## src/rtl/load_store_unit.sv

```systemverilog
// load_store_unit: memory stage behind the ALU. Each aligned load or store
// runs one req/ack transaction on the data bus. The unit holds the core with
// stall until the access retires, and returns extended load data to writeback.
// A misaligned access is flagged immediately and never reaches the bus.
// Optional feature: define LSU_TIMEOUT_EN to abort a transaction that gets no
// ack within TIMEOUT busy cycles. The abort is reported on bus_err_o.

module load_store_unit #(
    parameter int TIMEOUT = 16
) (
    input  logic        clk_i,
    input  logic        rst_ni,
    input  logic        mem_rd_i,
    input  logic        mem_wr_i,
    input  logic [2:0]  funct3_i,
    input  logic [31:0] addr_i,
    input  logic [31:0] wdata_i,
    output logic [31:0] rdata_o,
    output logic        stall_o,
    output logic        misalign_o,
    output logic        bus_err_o,
    output logic        bus_req_o,
    output logic        bus_we_o,
    output logic [31:0] bus_addr_o,
    output logic [3:0]  bus_be_o,
    output logic [31:0] bus_wdata_o,
    input  logic [31:0] bus_rdata_i,
    input  logic        bus_ack_i
);

    typedef enum logic [1:0] {
        S_IDLE = 2'd0,
        S_BUSY = 2'd1,
        S_DONE = 2'd2
    } state_e;

    // Last busy-cycle count before the transaction is abandoned.
    localparam logic [7:0] TO_LAST = 8'(TIMEOUT - 1);

    state_e state_q, state_d;

    // Request decode. The size comes from funct3[1:0]. The unsigned forms
    // share a size with their signed forms, and 011/110/111 fall into word.
    logic access, is_byte, is_half, is_word, misaligned, start;

    assign access     = mem_rd_i | mem_wr_i;
    assign is_byte    = (funct3_i[1:0] == 2'b00);
    assign is_half    = (funct3_i[1:0] == 2'b01);
    assign is_word    = ~is_byte & ~is_half;
    assign misaligned = (is_half & addr_i[0]) | (is_word & (addr_i[1:0] != 2'b00));
    assign start      = access & ~misaligned;

    // Transaction registers, captured when an access leaves IDLE.
    logic        we_q;
    logic [31:0] addr_q;
    logic [31:0] wdata_q;
    logic [3:0]  be_q;
    logic [2:0]  f3_q;
    logic [1:0]  off_q;
    logic [31:0] rdata_q;

    // Abort condition. This stays tied low when the timeout is not built.
    logic expire;

    // Byte-lane steering for stores: replicate the datum into every lane it may occupy.
    logic [3:0]  be_d;
    logic [31:0] wdata_d;

    always_comb begin
        be_d    = 4'b1111;
        wdata_d = wdata_i;
        if (is_byte) begin
            be_d    = 4'b0001 << addr_i[1:0];
            wdata_d = {4{wdata_i[7:0]}};
        end else if (is_half) begin
            be_d    = addr_i[1] ? 4'b1100 : 4'b0011;
            wdata_d = {2{wdata_i[15:0]}};
        end
    end

    // Load extraction: pick the lane by the captured offset, then extend it.
    logic [7:0]  byte_sel;
    logic [15:0] half_sel;
    logic [31:0] load_ext;

    always_comb begin
        case (off_q)
            2'd0:    byte_sel = bus_rdata_i[7:0];
            2'd1:    byte_sel = bus_rdata_i[15:8];
            2'd2:    byte_sel = bus_rdata_i[23:16];
            default: byte_sel = bus_rdata_i[31:24];
        endcase
        half_sel = off_q[1] ? bus_rdata_i[31:16] : bus_rdata_i[15:0];
        case (f3_q)
            3'b000:  load_ext = {{24{byte_sel[7]}}, byte_sel};
            3'b100:  load_ext = {24'd0, byte_sel};
            3'b001:  load_ext = {{16{half_sel[15]}}, half_sel};
            3'b101:  load_ext = {16'd0, half_sel};
            default: load_ext = bus_rdata_i;
        endcase
    end

    // State register.
    always_ff @(posedge clk_i or negedge rst_ni) begin
        if (!rst_ni) state_q <= S_IDLE;
        else         state_q <= state_d;
    end

    // Next-state logic. DONE always lasts one cycle, so the retiring
    // instruction cannot start a second transaction.
    always_comb begin
        state_d = state_q;
        case (state_q)
            S_IDLE:  if (start) state_d = S_BUSY;
            S_BUSY:  if (bus_ack_i || expire) state_d = S_DONE;
            S_DONE:  state_d = S_IDLE;
            default: state_d = S_IDLE;
        endcase
    end

    // Capture the bus request on entry to BUSY, and the load result on ack.
    // rdata is cleared at launch, so a store or an abort retires with zero.
    always_ff @(posedge clk_i or negedge rst_ni) begin
        if (!rst_ni) begin
            we_q    <= 1'b0;
            addr_q  <= '0;
            wdata_q <= '0;
            be_q    <= '0;
            f3_q    <= '0;
            off_q   <= '0;
            rdata_q <= '0;
        end else if (state_q == S_IDLE && start) begin
            we_q    <= mem_wr_i;
            addr_q  <= {addr_i[31:2], 2'b00};
            wdata_q <= wdata_d;
            be_q    <= be_d;
            f3_q    <= funct3_i;
            off_q   <= addr_i[1:0];
            rdata_q <= '0;
        end else if (state_q == S_BUSY && bus_ack_i) begin
            rdata_q <= we_q ? 32'd0 : load_ext;
        end
    end

`ifdef LSU_TIMEOUT_EN
    logic [7:0] cnt_q;
    logic       err_q;

    assign expire = (state_q == S_BUSY) && (cnt_q == TO_LAST);

    // Busy-cycle counter. It is zero on entry to BUSY. An ack that arrives
    // in the expiry cycle wins, so no error is raised for it.
    always_ff @(posedge clk_i or negedge rst_ni) begin
        if (!rst_ni) begin
            cnt_q <= '0;
            err_q <= 1'b0;
        end else begin
            if (state_q == S_BUSY) cnt_q <= cnt_q + 8'd1;
            else                   cnt_q <= '0;
            err_q <= expire & ~bus_ack_i;
        end
    end

    assign bus_err_o = err_q;
`else
    // Without the timeout, BUSY waits for ack indefinitely.
    logic unused_timeout;
    assign unused_timeout = ^TO_LAST;
    assign expire         = 1'b0;
    assign bus_err_o      = 1'b0;
`endif

    assign bus_we_o    = we_q;
    assign bus_addr_o  = addr_q;
    assign bus_be_o    = be_q;
    assign bus_wdata_o = wdata_q;

    // Outputs that depend on state. Reset forces them low at once, even
    // while the core is still presenting a request.
    always_comb begin
        stall_o    = 1'b0;
        misalign_o = 1'b0;
        bus_req_o  = 1'b0;
        rdata_o    = rdata_q;
        case (state_q)
            S_IDLE: begin
                stall_o    = start;
                misalign_o = access & misaligned;
                if (access & misaligned) rdata_o = '0;
            end
            S_BUSY: begin
                stall_o   = 1'b1;
                bus_req_o = 1'b1;
            end
            default: ;
        endcase
        if (!rst_ni) begin
            stall_o    = 1'b0;
            misalign_o = 1'b0;
            bus_req_o  = 1'b0;
            rdata_o    = '0;
        end
    end

endmodule

```

## config.mk

```make
export PLATFORM = ihp-sg13g2
export DESIGN_NAME = load_store_unit
export DESIGN_NICKNAME = d
export VERILOG_FILES = /design/src/rtl/load_store_unit.sv
export SDC_FILE = /design/constraint.sdc
export NUM_CORES = 1
export LEC_CHECK = 0
export BUFFER_PORTS_ARGS = -buffer_cell sg13g2_buf_2
export CAP_MARGIN = 20
export CELL_PAD_IN_SITES_DETAIL_PLACEMENT = 0
export CELL_PAD_IN_SITES_GLOBAL_PLACEMENT = 2
export CORE_MARGIN = 22
export CORE_UTILIZATION = 34
export DETAILED_ROUTE_END_ITERATION = 6
export GPL_ROUTABILITY_DRIVEN = 0
export PLACE_DENSITY_LB_ADDON = 0.1
export SKIP_CTS_REPAIR_TIMING = 1
export SYNTH_ARGS = -nofsm -noshare
export SYNTH_HDL_FRONTEND = slang
export SYNTH_SLANG_ARGS = --single-unit
```

## constraint.sdc

```tcl
create_clock -name clk_i -period 1.25 [get_ports clk_i]
set_input_delay 0.125 -clock clk_i [delete_from_list [all_inputs] [get_ports clk_i]]
set_output_delay 0.125 -clock clk_i [all_outputs]
set_load 0.05 [all_outputs]
```

==> out/metrics.cfg, run 1 <==
[route]
routedWlPerCell_um = 31.9
drc = 0
drt_iter0_markers = 204
wl_um = 27300
dr.pass1.iters = 4
avgViaCountPerCell = 5.69
final_antenna_net_count = 0
vias = 4873

[floorplanning]
core_area_um2 = 29600
start_util = 0.349
nWellTaps = 0
rows = 45
io_pins = 209
dieArea_um2 = 47600
chipWidth_um = 218
die_height_um = 218

[setup_path]
crit_type = reg -> out
cp_slowest_cell = dfrbpq_2
worst-path-max-fanout = 7
crit_buf_inv = 3
endpoint_kind = output pin
cp_data_required_time_ns = 1.12
cp_cell_sequence = or2_2, nor2_2, a21oi_2, buf_8, buf_2, and2_1, buf_4
arrival_ns = 1.18
cp_top_family = buffers and inverters
slowest_delay_ns = 0.19
start_kind = register

[sta]
post-route-min-period_ns = 1.31
fanout_violations = 1
max_freq_mhz = 766
fin_crit_sh = 1.04
worst_slew_pin_slew_ns = 0.309
slew_headroom = 0.877
rsz0062_at_grt = true
setup_viol = 79
drv_slew = 0
setup_ws_ns = -0.0559
skew_ns = 0.00360
final-hold-violation-count = 0

[grt]
grt_pass1_vias = 5296
grt_max_degree = 17
track_usage = 0.0754
grt_pass1_wl_um = 39500
grt_overflow = 0
antenna_found_initial = 0

[cts]
clock-sinks = 106
root_buffer = buf_8
cts_made_buffers = 17
cts_max_level = 4
clk_latency_ns = 0.30
cts.path.max_buffers = 2
cts_tree = built
clkTransAtPathRegs_ns = 0.03

[synthesis]
ys.flop_type = dfrbpq_1
ys_types = 30
syn_avg_cell_area_um2 = 19.1
synth-seq-cells = 106
synthTopCellsByArea = dfrbpq_1 (50%), mux2_1 (12%), nand3b_1 (5.7%)
synthCells = 541
yosysTopAreaCell = dfrbpq_1
yosysWarnings = 1
syn_area_um2 = 10300
netlist.area_leader.share = 0.504
seq_area_frac_synth = 0.504

[final_layout]
n_fill_cell = 1748
layout-drive-gt1-share = 0.317
antenna_cells = 0
utilization = 0.477
nets = 956
area_growth_syn_to_layout_pct = 36.8
multi_input_area_um2 = 4260
seq_area_um2 = 5200

[worst_hold_path]
hold_class = in -> reg

[power]
leakage_uw = 1.08
power_uw = 15800
peakVddDrop_uv = 7740
power.density_nw_per_um2 = 1120

[run_status]
status = complete, but fails checks
violations = fanout limit, setup timing

[run]
cap_violations = 0

[placed_design]
io_buffers = 205
hpwl_um = 22700

logic make-up (layout without fill, tap and decap cells):
kind of cell | after synthesis | count (layout) | share of synthesized area
other cells | 1 | 3 | 0.000704
xor+xnor | 1 | 1 | 0.00141
simple gates | 177 | 177 | 0.166
compound gates | 123 | 123 | 0.119
mux | 71 | 71 | 0.125
buf+inv | 62 | 375 | 0.0843
flops | 106 | 106 | 0.504
final timing paths:
check | to | cells past startpoint | from | slack, ns
min | bus_addr_o[19] | 2 | addr_i[19] | 0.02
max in group asynchronous | bus_wdata_o[7] | 4 | rst_ni | 0.49
max | rdata_o[20] | 7 | state_q[1] | -0.06
min in group asynchronous | rdata_q[11] | 2 | rst_ni | 0.23
min reg2reg | rdata_q[26] | 2 | rdata_q[26] | 0.30
max reg2reg | bus_wdata_o[20] | 9 | state_q[1] | -0.04
flip-flops by register name (all words and copies together), names as in the netlist:
| register | flops |
|---|---|
| off_q | 2 |
| f3_q | 3 |
| state_q | 2 |
| bus_wdata_o | 32 |
| bus_be_o | 4 |
| rdata_q | 32 |
| bus_addr_o | 30 |
| bus_we_o | 1 |
layout by cell type, fill, tap and decap left out, drive strengths merged:
cell type      n
nand2         26
a21o          12
dlygate4sd3   28
dfrbpq       106
or2            3
xor2           1
nor2          15
a21oi         34
a221oi         1
o21ai         46
buf          331
a22oi         30
nor3           2
nor2b         18
nor4           1
and2          51
mux2          71
nand3b        46
tielo          3
nand4          1
nand3          8
or3            1
nand2b         4
inv           16
and3           1
through the flow:
step | instance area [µm²] | worst slack [ns] | setup TNS (ns) | hold slack [ns] | cells
after floorplan | 10300 | 0.138 | 0 | 0.207 | 543
after global routing | 14100 | -0.165 | -12.95 | 0.000394 | 856
after CTS | 13000 | -0.267 | -6.97 | -0.0401 | 816
after global placement | 12300 | 0.0164 | 0 | 0.287 | 793
after detailed placement | 12300 | -0.0305 | -0.349 | 0.283 | 793
final | 14100 | -0.0559 | -2.07 | 0.0237 | 856
cells in the mapped netlist, types with 5 or more instances:
cell type and n:
a21o_1 12, a21oi_1 33, a22oi_1 30, and2_1 51, buf_1 23, buf_16 8, buf_2 12, buf_8 5
dfrbpq_1 106, inv_1 10, mux2_1 71, nand2_1 26, nand3_1 8, nand3b_1 46, nor2_1 14, nor2b_1 18
o21ai_1 46
worst register-to-register path: stages, from the launching register on:
cell and delay (ns):
dfrbpq_2 0.19, or2_2 0.14, buf_1 0.12, a221oi_1 0.17, buf_4 0.20, buf_2 0.10
buf_8 0.08, buf_8 0.08, nor2_1 0.03, a21oi_1 0.06
area by class of cell:
cell class | instances | share of cell area
repair buffers | 342 | 0.269
tie cells | 3 | 0.00154
clock inverters | 6 | 0.00232
clock buffers | 17 | 0.0531
inverters | 10 | 0.00386
flip-flops and latches | 106 | 0.368
multi-input cells | 372 | 0.302
metal layers:
metal | up-vias | part of all wire | wire length, µm | GRT usage
Metal4 | 0 | 0.018 | 480 | 0
Metal2 | 2232 | 0.53 | 14400 | 0.183
Metal3 | 48 | 0.45 | 12400 | 0.125
Metal5 | - | 0 | 0 | 0
Metal1 | 2593 | - | - | -
where the power goes:
group          internal [µW]  switching, µW
registers               6470            549
clock network           1930            973
logic                   2290           3560
(Power assumes the default switching activity.)
==> inputs of run 2 (changes only) <==
- REMOVE_ABC_BUFFERS: unset -> 1
- clock period: 1.25 -> 1.45 ns (I/O delays scaled with it)
==> run 2 against run 1 <==
Against the previous run: the flow finishes with violations (fanout limit); setup slack gained 0.12 ns; via count down 0.62%; total power fell by 15%; cell area shrank 5.4%; critical path type unchanged; largest power group unchanged.
==> out/metrics.cfg, run 2 (same netlist as run 1, synthesis figures left out) <==
[final_layout]
nets = 920  ; -3.8%
area_growth_syn_to_layout_pct = 29.5
utilization = 0.452  ; -0.0257
layout-drive-gt1-share = 0.305  ; -0.0117
antenna_cells = 0  ; unchanged
mostFrequentLayoutCells = buf_2 (198), dfrbpq_1 (104), buf_1 (74)
fin_cells = 820  ; -4.2%
mostFrequentLayoutCell = buf_2

[grt]
antenna_found_initial = 0  ; unchanged
grt.busiest_layer = Metal2
use_metal3 = 0.139  ; +0.0146
grt_pass1_vias = 5306  ; +0.19%
track_usage = 0.0767  ; +0.00132
grtUsagemetal4 = 0.00102  ; +0.00102
grt_overflow = 0  ; unchanged
use_metal2 = 0.169  ; -0.0139
grt_max_degree = 17  ; unchanged
grt_pass1_wl_um = 40300  ; +1.9%

[setup_path]
cpMostUsedCell = buf_8
slowest_delay_ns = 0.18  ; about the same
timing.critical_path.from = state_q[1]
r2r_start = state_q[0]
reg2regPathDepth = 6  ; -3
cp_slowest_cell = dfrbpq_2
cp_top_family = simple AND/OR/NAND/NOR gates
cp_cell_sequence = or2_2, nor2_2, a21oi_2, buf_8, buf_1, and2_2, buf_8
arrival_ns = 1.24  ; +0.06 ns
start_kind = register
endpoint_kind = output pin
crit_type = reg -> out
worst-path-stages = 7  ; unchanged
worst-path-max-fanout = 7  ; unchanged
cp_data_required_time_ns = 1.31  ; +0.19 ns
crit_buf_inv = 3  ; unchanged

[floorplanning]
io_pins = 209  ; unchanged
start_util = 0.349  ; unchanged
dieArea_um2 = 47600  ; unchanged
die_height_um = 218  ; unchanged
nWellTaps = 0  ; unchanged
rows = 45  ; unchanged
core_area_um2 = 29600  ; unchanged
chipWidth_um = 218  ; unchanged

[power]
leakage_uw = 1.11  ; +3.1%
peakVddDrop_uv = 7860  ; +1.5%
power.density_nw_per_um2 = 1010  ; -9.8%
power_uw = 13500  ; -15%

[cts]
cts.path.max_buffers = 2  ; unchanged
clock-sinks = 106  ; unchanged
cts_tree = built
clkTransAtPathRegs_ns = 0.03  ; about the same
cts_max_level = 4  ; unchanged
clk_latency_ns = 0.30  ; about the same
cts_made_buffers = 17  ; unchanged
root_buffer = buf_8

[sta]
fin_crit_sh = 0.954
setup_viol = 0  ; -100%
final-hold-violation-count = 0  ; unchanged
fanout_violations = 1  ; unchanged
drv_slew = 0  ; unchanged
skew_ns = 0.0104  ; +0.00676 ns
rsz0062_at_grt = true
post-route-min-period_ns = 1.38
slew_headroom = 0.802  ; -0.0747
max_freq_mhz = 723
hold_slack_ns = 0.0131  ; -0.0107 ns
tns_ns = 0  ; +2.07 ns
worst_slew_pin_slew_ns = 0.496  ; +0.187 ns

[placed_design]
io_buffers = 205  ; unchanged
hpwl_um = 22500  ; -1.2%
dp_cells = 782  ; -1.4%

[run_status]
status = complete, but fails checks
violations = fanout limit

[route]
drc = 0  ; unchanged
final_antenna_net_count = 0  ; unchanged
wl_um = 27600  ; +1.1%
drt_iter0_markers = 185  ; -9.3%
vias = 4843  ; -0.62%
routedWlPerCell_um = 33.6  ; +5.6%
dr.pass1.iters = 4  ; unchanged
avgViaCountPerCell = 5.91  ; +3.7%

[worst_hold_path]
hold_start = bus_ack_i
hold_class = in -> reg
hold_depth = 2  ; unchanged

[run]
cap_violations = 0  ; unchanged

run 2: worst paths after layout:
check	endpoint	slack, ns
min in group asynchronous	bus_addr_o[5]	0.25
max in group asynchronous	bus_addr_o[2]	0.57
setup / recovery	rdata_o[5]	0.07
hold / removal	state_q[0]	0.01
setup reg to reg	rdata_q[8]	0.16
hold reg to reg	rdata_q[31]	0.30
run 2: cell type report:
class / count / area, µm²
Timing Repair Buffer: 306 / 3040
Inverter: 10 / 54.4
Multi-Input combinational cell: 372 / 4250
Clock buffer: 17 / 749
Fill cell: 1763 / 16200
Tie cell: 3 / 21.8
Sequential cell: 106 / 5200
Clock inverter: 6 / 32.7
run 2: metrics by stage:
step | setup WS, ns | instance area [µm²]
after global placement | 0.173 | 12100
after global routing | -0.0232 | 13300
after CTS | -0.134 | 12900
after detailed placement | 0.145 | 12100
after floorplan | -3.52 | 9510
final | 0.0667 | 13300
run 2: routing by layer:
metal,share of wire,wire length (µm),vias to the layer above
Metal1,-,-,2528
Metal2,0.48,13100,2265
Metal3,0.51,14100,50
Metal4,0.014,381,0
Metal5,0,0,-
run 2: worst reg2reg max path: stages, from the launching register on:
cell	delay, ns
dfrbpq_2	0.19
buf_1	0.07
nand3b_1	0.19
or2_1	0.28
buf_1	0.22
a21o_1	0.16
nand3_1	0.04
run 2: report_power, final:
part | switching, µW | total [µW] | internal, µW
registers | 443 | 6020 | 5580
logic | 3080 | 4890 | 1800
clock network | 894 | 2560 | 1660
==> inputs of run 3 (changes only) <==
- ABC_AREA: unset -> 1
- BUFFER_PORTS_ARGS: -buffer_cell sg13g2_buf_2 -> -buffer_cell sg13g2_buf_1
- CORE_UTILIZATION: 34 -> 32
==> run 3 against run 2 <==
Against the previous run: the flow still finishes with violations (fanout limit); critical endpoint is now rdata_o[29]; worst hold slack got worse by 0.0033 ns; clock power barely moved; non-clock buffer count fell by 12; synthesized cell count rose by 8.7%; largest power group unchanged.
==> out/metrics.cfg, run 3 <==
[run_status]
status = complete, but fails checks
violations = fanout limit

[synthesis]
ys.flop_type = dfrbpq_1
syn_area_um2 = 9700  ; -5.9%
yosysWarnings = 1  ; unchanged
yosysMostFrequentCell = nand2_1
synthTopCellsByArea = dfrbpq_1 (54%), nand2_1 (13%), mux2_1 (7.1%)
synth-seq-cells = 106  ; unchanged
ys_types = 26  ; -13%
ys_top_cells_by_count = nand2_1 (172), dfrbpq_1 (106), o21ai_1 (47), nand3_1 (41), mux2_1 (38)
synthCells = 588  ; +8.7%
syn_avg_cell_area_um2 = 16.5  ; -13%
netlist.area_leader.share = 0.536  ; +0.0318
yosysTopAreaCell = dfrbpq_1
seq_area_frac_synth = 0.536  ; +0.0318

[route]
drc = 0  ; unchanged
drt_iter0_markers = 150  ; -19%
routedWlPerCell_um = 30.5  ; -9.2%
drt-metal2-wl_um = 14000  ; +6.5%
wl_um = 26300  ; -4.5%
avgViaCountPerCell = 5.46  ; -7.5%
final_antenna_net_count = 0  ; unchanged
dr_wl_metal4_um = 96  ; -75%
route.metal3.wl_um = 12300  ; -13%
dr.pass1.iters = 4  ; unchanged
vias = 4716  ; -2.6%

[setup_path]
start_kind = register
cp_slowest_cell = dfrbpq_2
cp_top_family = buffers and inverters
slowest_delay_ns = 0.19  ; about the same
endpoint_kind = output pin
cpMostUsedCell = buf_8
timing.critical_path.from = state_q[0]
cp_data_required_time_ns = 1.31  ; about the same
crit_type = reg -> out
arrival_ns = 1.23  ; about the same
r2r_start = off_q[1]
worst-path-max-fanout = 8  ; +1
cp_cell_sequence = nor3_2, buf_2, nor2b_2, nand2b_2, buf_8, buf_8, nor2b_2, buf_8
crit_buf_inv = 4  ; +1

[sta]
setup_viol = 0  ; unchanged
max_freq_mhz = 726  ; +0.37%
fin_crit_sh = 0.950  ; -0.00349
skew_ns = 0.00478  ; -0.00558 ns
post-route-min-period_ns = 1.38  ; -0.00507 ns
worst_slew_pin_slew_ns = 0.343  ; -0.153 ns
setup_ws_ns = 0.0718  ; +0.00507 ns
slew_headroom = 0.863  ; +0.0612
rsz0062_at_grt = true
final-hold-violation-count = 0  ; unchanged
hold_slack_ns = 0.00977  ; -0.00332 ns
drv_slew = 0  ; unchanged
fanout_violations = 1  ; unchanged

[grt]
grt_pass1_wl_um = 39000  ; -3.3%
track_usage = 0.0740  ; -0.00272
grt_overflow = 0  ; unchanged
grt_pass1_vias = 5370  ; +1.2%
antenna_found_initial = 0  ; unchanged
grt_max_degree = 17  ; unchanged

[final_layout]
fin_cells = 863  ; +5.2%
antenna_cells = 0  ; unchanged
utilization = 0.439  ; -0.0123
finalInstanceArea_um2 = 13000  ; -2.7%
area_growth_syn_to_layout_pct = 33.9
n_fill_cell = 1827  ; +3.6%
mostFrequentLayoutCells = buf_1 (235), nand2_1 (172), dfrbpq_1 (104)
layout-drive-gt1-share = 0.129  ; -0.176
nets = 963  ; +4.7%
mostFrequentLayoutCell = buf_1

[power]
power.density_nw_per_um2 = 935  ; -7.3%
power.internal_uw = 8270  ; -8.5%
peakVddDrop_uv = 10500  ; +34%
pwr-share-comb = 0.326  ; -0.037
clock_power_share = 0.209  ; +0.019
leakage_uw = 1.12  ; +0.95%
p_sw_uw = 3870  ; -12%
seq_power_share = 0.465  ; +0.018
p_sw_frac = 0.319  ; -0.00970

[cts]
root_buffer = buf_8
cts_made_buffers = 17  ; unchanged
clkTransAtPathRegs_ns = 0.03  ; about the same
cts_max_level = 4  ; unchanged
cts_tree = built
cts.path.max_buffers = 2  ; unchanged
clk_latency_ns = 0.30  ; about the same
clock-sinks = 106  ; unchanged

[floorplanning]
nWellTaps = 0  ; unchanged
die_height_um = 218  ; about the same
io_pins = 209  ; unchanged
core_area_um2 = 29600  ; unchanged
dieArea_um2 = 47600  ; about the same
rows = 45  ; unchanged
chipWidth_um = 218  ; about the same
start_util = 0.328  ; -0.0207

[placed_design]
io_buffers = 205  ; unchanged
hpwl_um = 21900  ; -2.5%
dp_cells = 833  ; +6.5%
pre_cts_ws_ns = 0.0173  ; -0.128 ns
placed_area_um2 = 11900  ; -1.6%

[worst_hold_path]
hold_class = in -> reg
hold_start = bus_ack_i

[run]
cap_violations = 0  ; unchanged

[run 3: changes by cell type after synthesis, moves of 6 or more]
cell	change
nand2_1	+146
nand3b_1	-45
inv_1	+16
buf_2	+6
buf_1	-12
a22oi_1	-6
mux2_1	-33
a21oi_1	-20
nor2b_1	+18
nand3_1	+33
a21o_1	-10
a221oi_1	+6
and2_1	-50
buf_16	-8
[run 3: final cells by class]
class / count / area (µm²) / area share
clock buffer: 17 / 749 / 0.0577
clock inverter: 6 / 32.7 / 0.00252
inverter: 30 / 181 / 0.0140
multi-input combinational: 407 / 3900 / 0.301
sequential: 106 / 5200 / 0.400
tie: 3 / 21.8 / 0.00168
timing repair buffer: 294 / 2900 / 0.223
[run 3: path summary, 6_finish.rpt]
| path | to | depth (start not counted) | slack (ns) |
|---|---|---|---|
| setup / recovery | rdata_o[29] | 8 | 0.07 |
| hold / removal | state_q[0] | 2 | 0.01 |
| setup reg to reg | rdata_q[5] | 8 | 0.21 |
| hold reg to reg | bus_wdata_o[12] | 2 | 0.29 |
| max in group asynchronous | rdata_q[5] | 4 | 0.66 |
| min in group asynchronous | bus_wdata_o[30] | 2 | 0.33 |
[run 3: metal layers]
| metal | global-route usage | vias up | part of all wire |
|---|---|---|---|
| Metal5 | 0 | - | 0 |
| Metal4 | 0 | 0 | 0.0036 |
| Metal3 | 0.124 | 33 | 0.47 |
| Metal2 | 0.177 | 2107 | 0.53 |
| Metal1 | - | 2576 | - |
[run 3: cell families (layout without fill, tap and decap cells)]
kind of cell | count (synthesis) | count (layout) | synth area share
other | 1 | 3 | 0.000748
buffers and inverters | 74 | 347 | 0.0718
AO/OA/AOI/OAI | 93 | 93 | 0.0961
multiplexers | 38 | 38 | 0.0711
AND/OR/NAND/NOR | 275 | 275 | 0.223
XOR/XNOR | 1 | 1 | 0.00150
flip-flops | 106 | 106 | 0.536
[run 3: power by group through the flow]
| stage | Clock [µW] | Sequential [µW] | Combinational, µW |
|---|---|---|---|
| 2_1_floorplan | 0 | 6850 | 1370 |
| 3_3_place_gp | 0 | 5690 | 3870 |
| 3_5_place_dp | 0 | 5680 | 3900 |
| 4_1_cts | 2600 | 5660 | 3900 |
| 5_1_grt | 2700 | 5740 | 4280 |
| 6_report | 2540 | 5650 | 3960 |
[run 3: worst reg2reg max path: cells and delay by family (launching register included)]
kind	cells	stage delay [ns]
compound gates	3	0.23
buf+inv	2	0.41
flops	1	0.26
simple gates	3	0.21
[run 3: through the flow]
stage / setup TNS [ns] / power, µW
4_1_cts: -1.74 / 12200
3_5_place_dp: 0 / 9580
5_1_grt: -0.144 / 12700
6_report: 0 / 12100
2_1_floorplan: -56.64 / 8220
3_3_place_gp: 0 / 9560
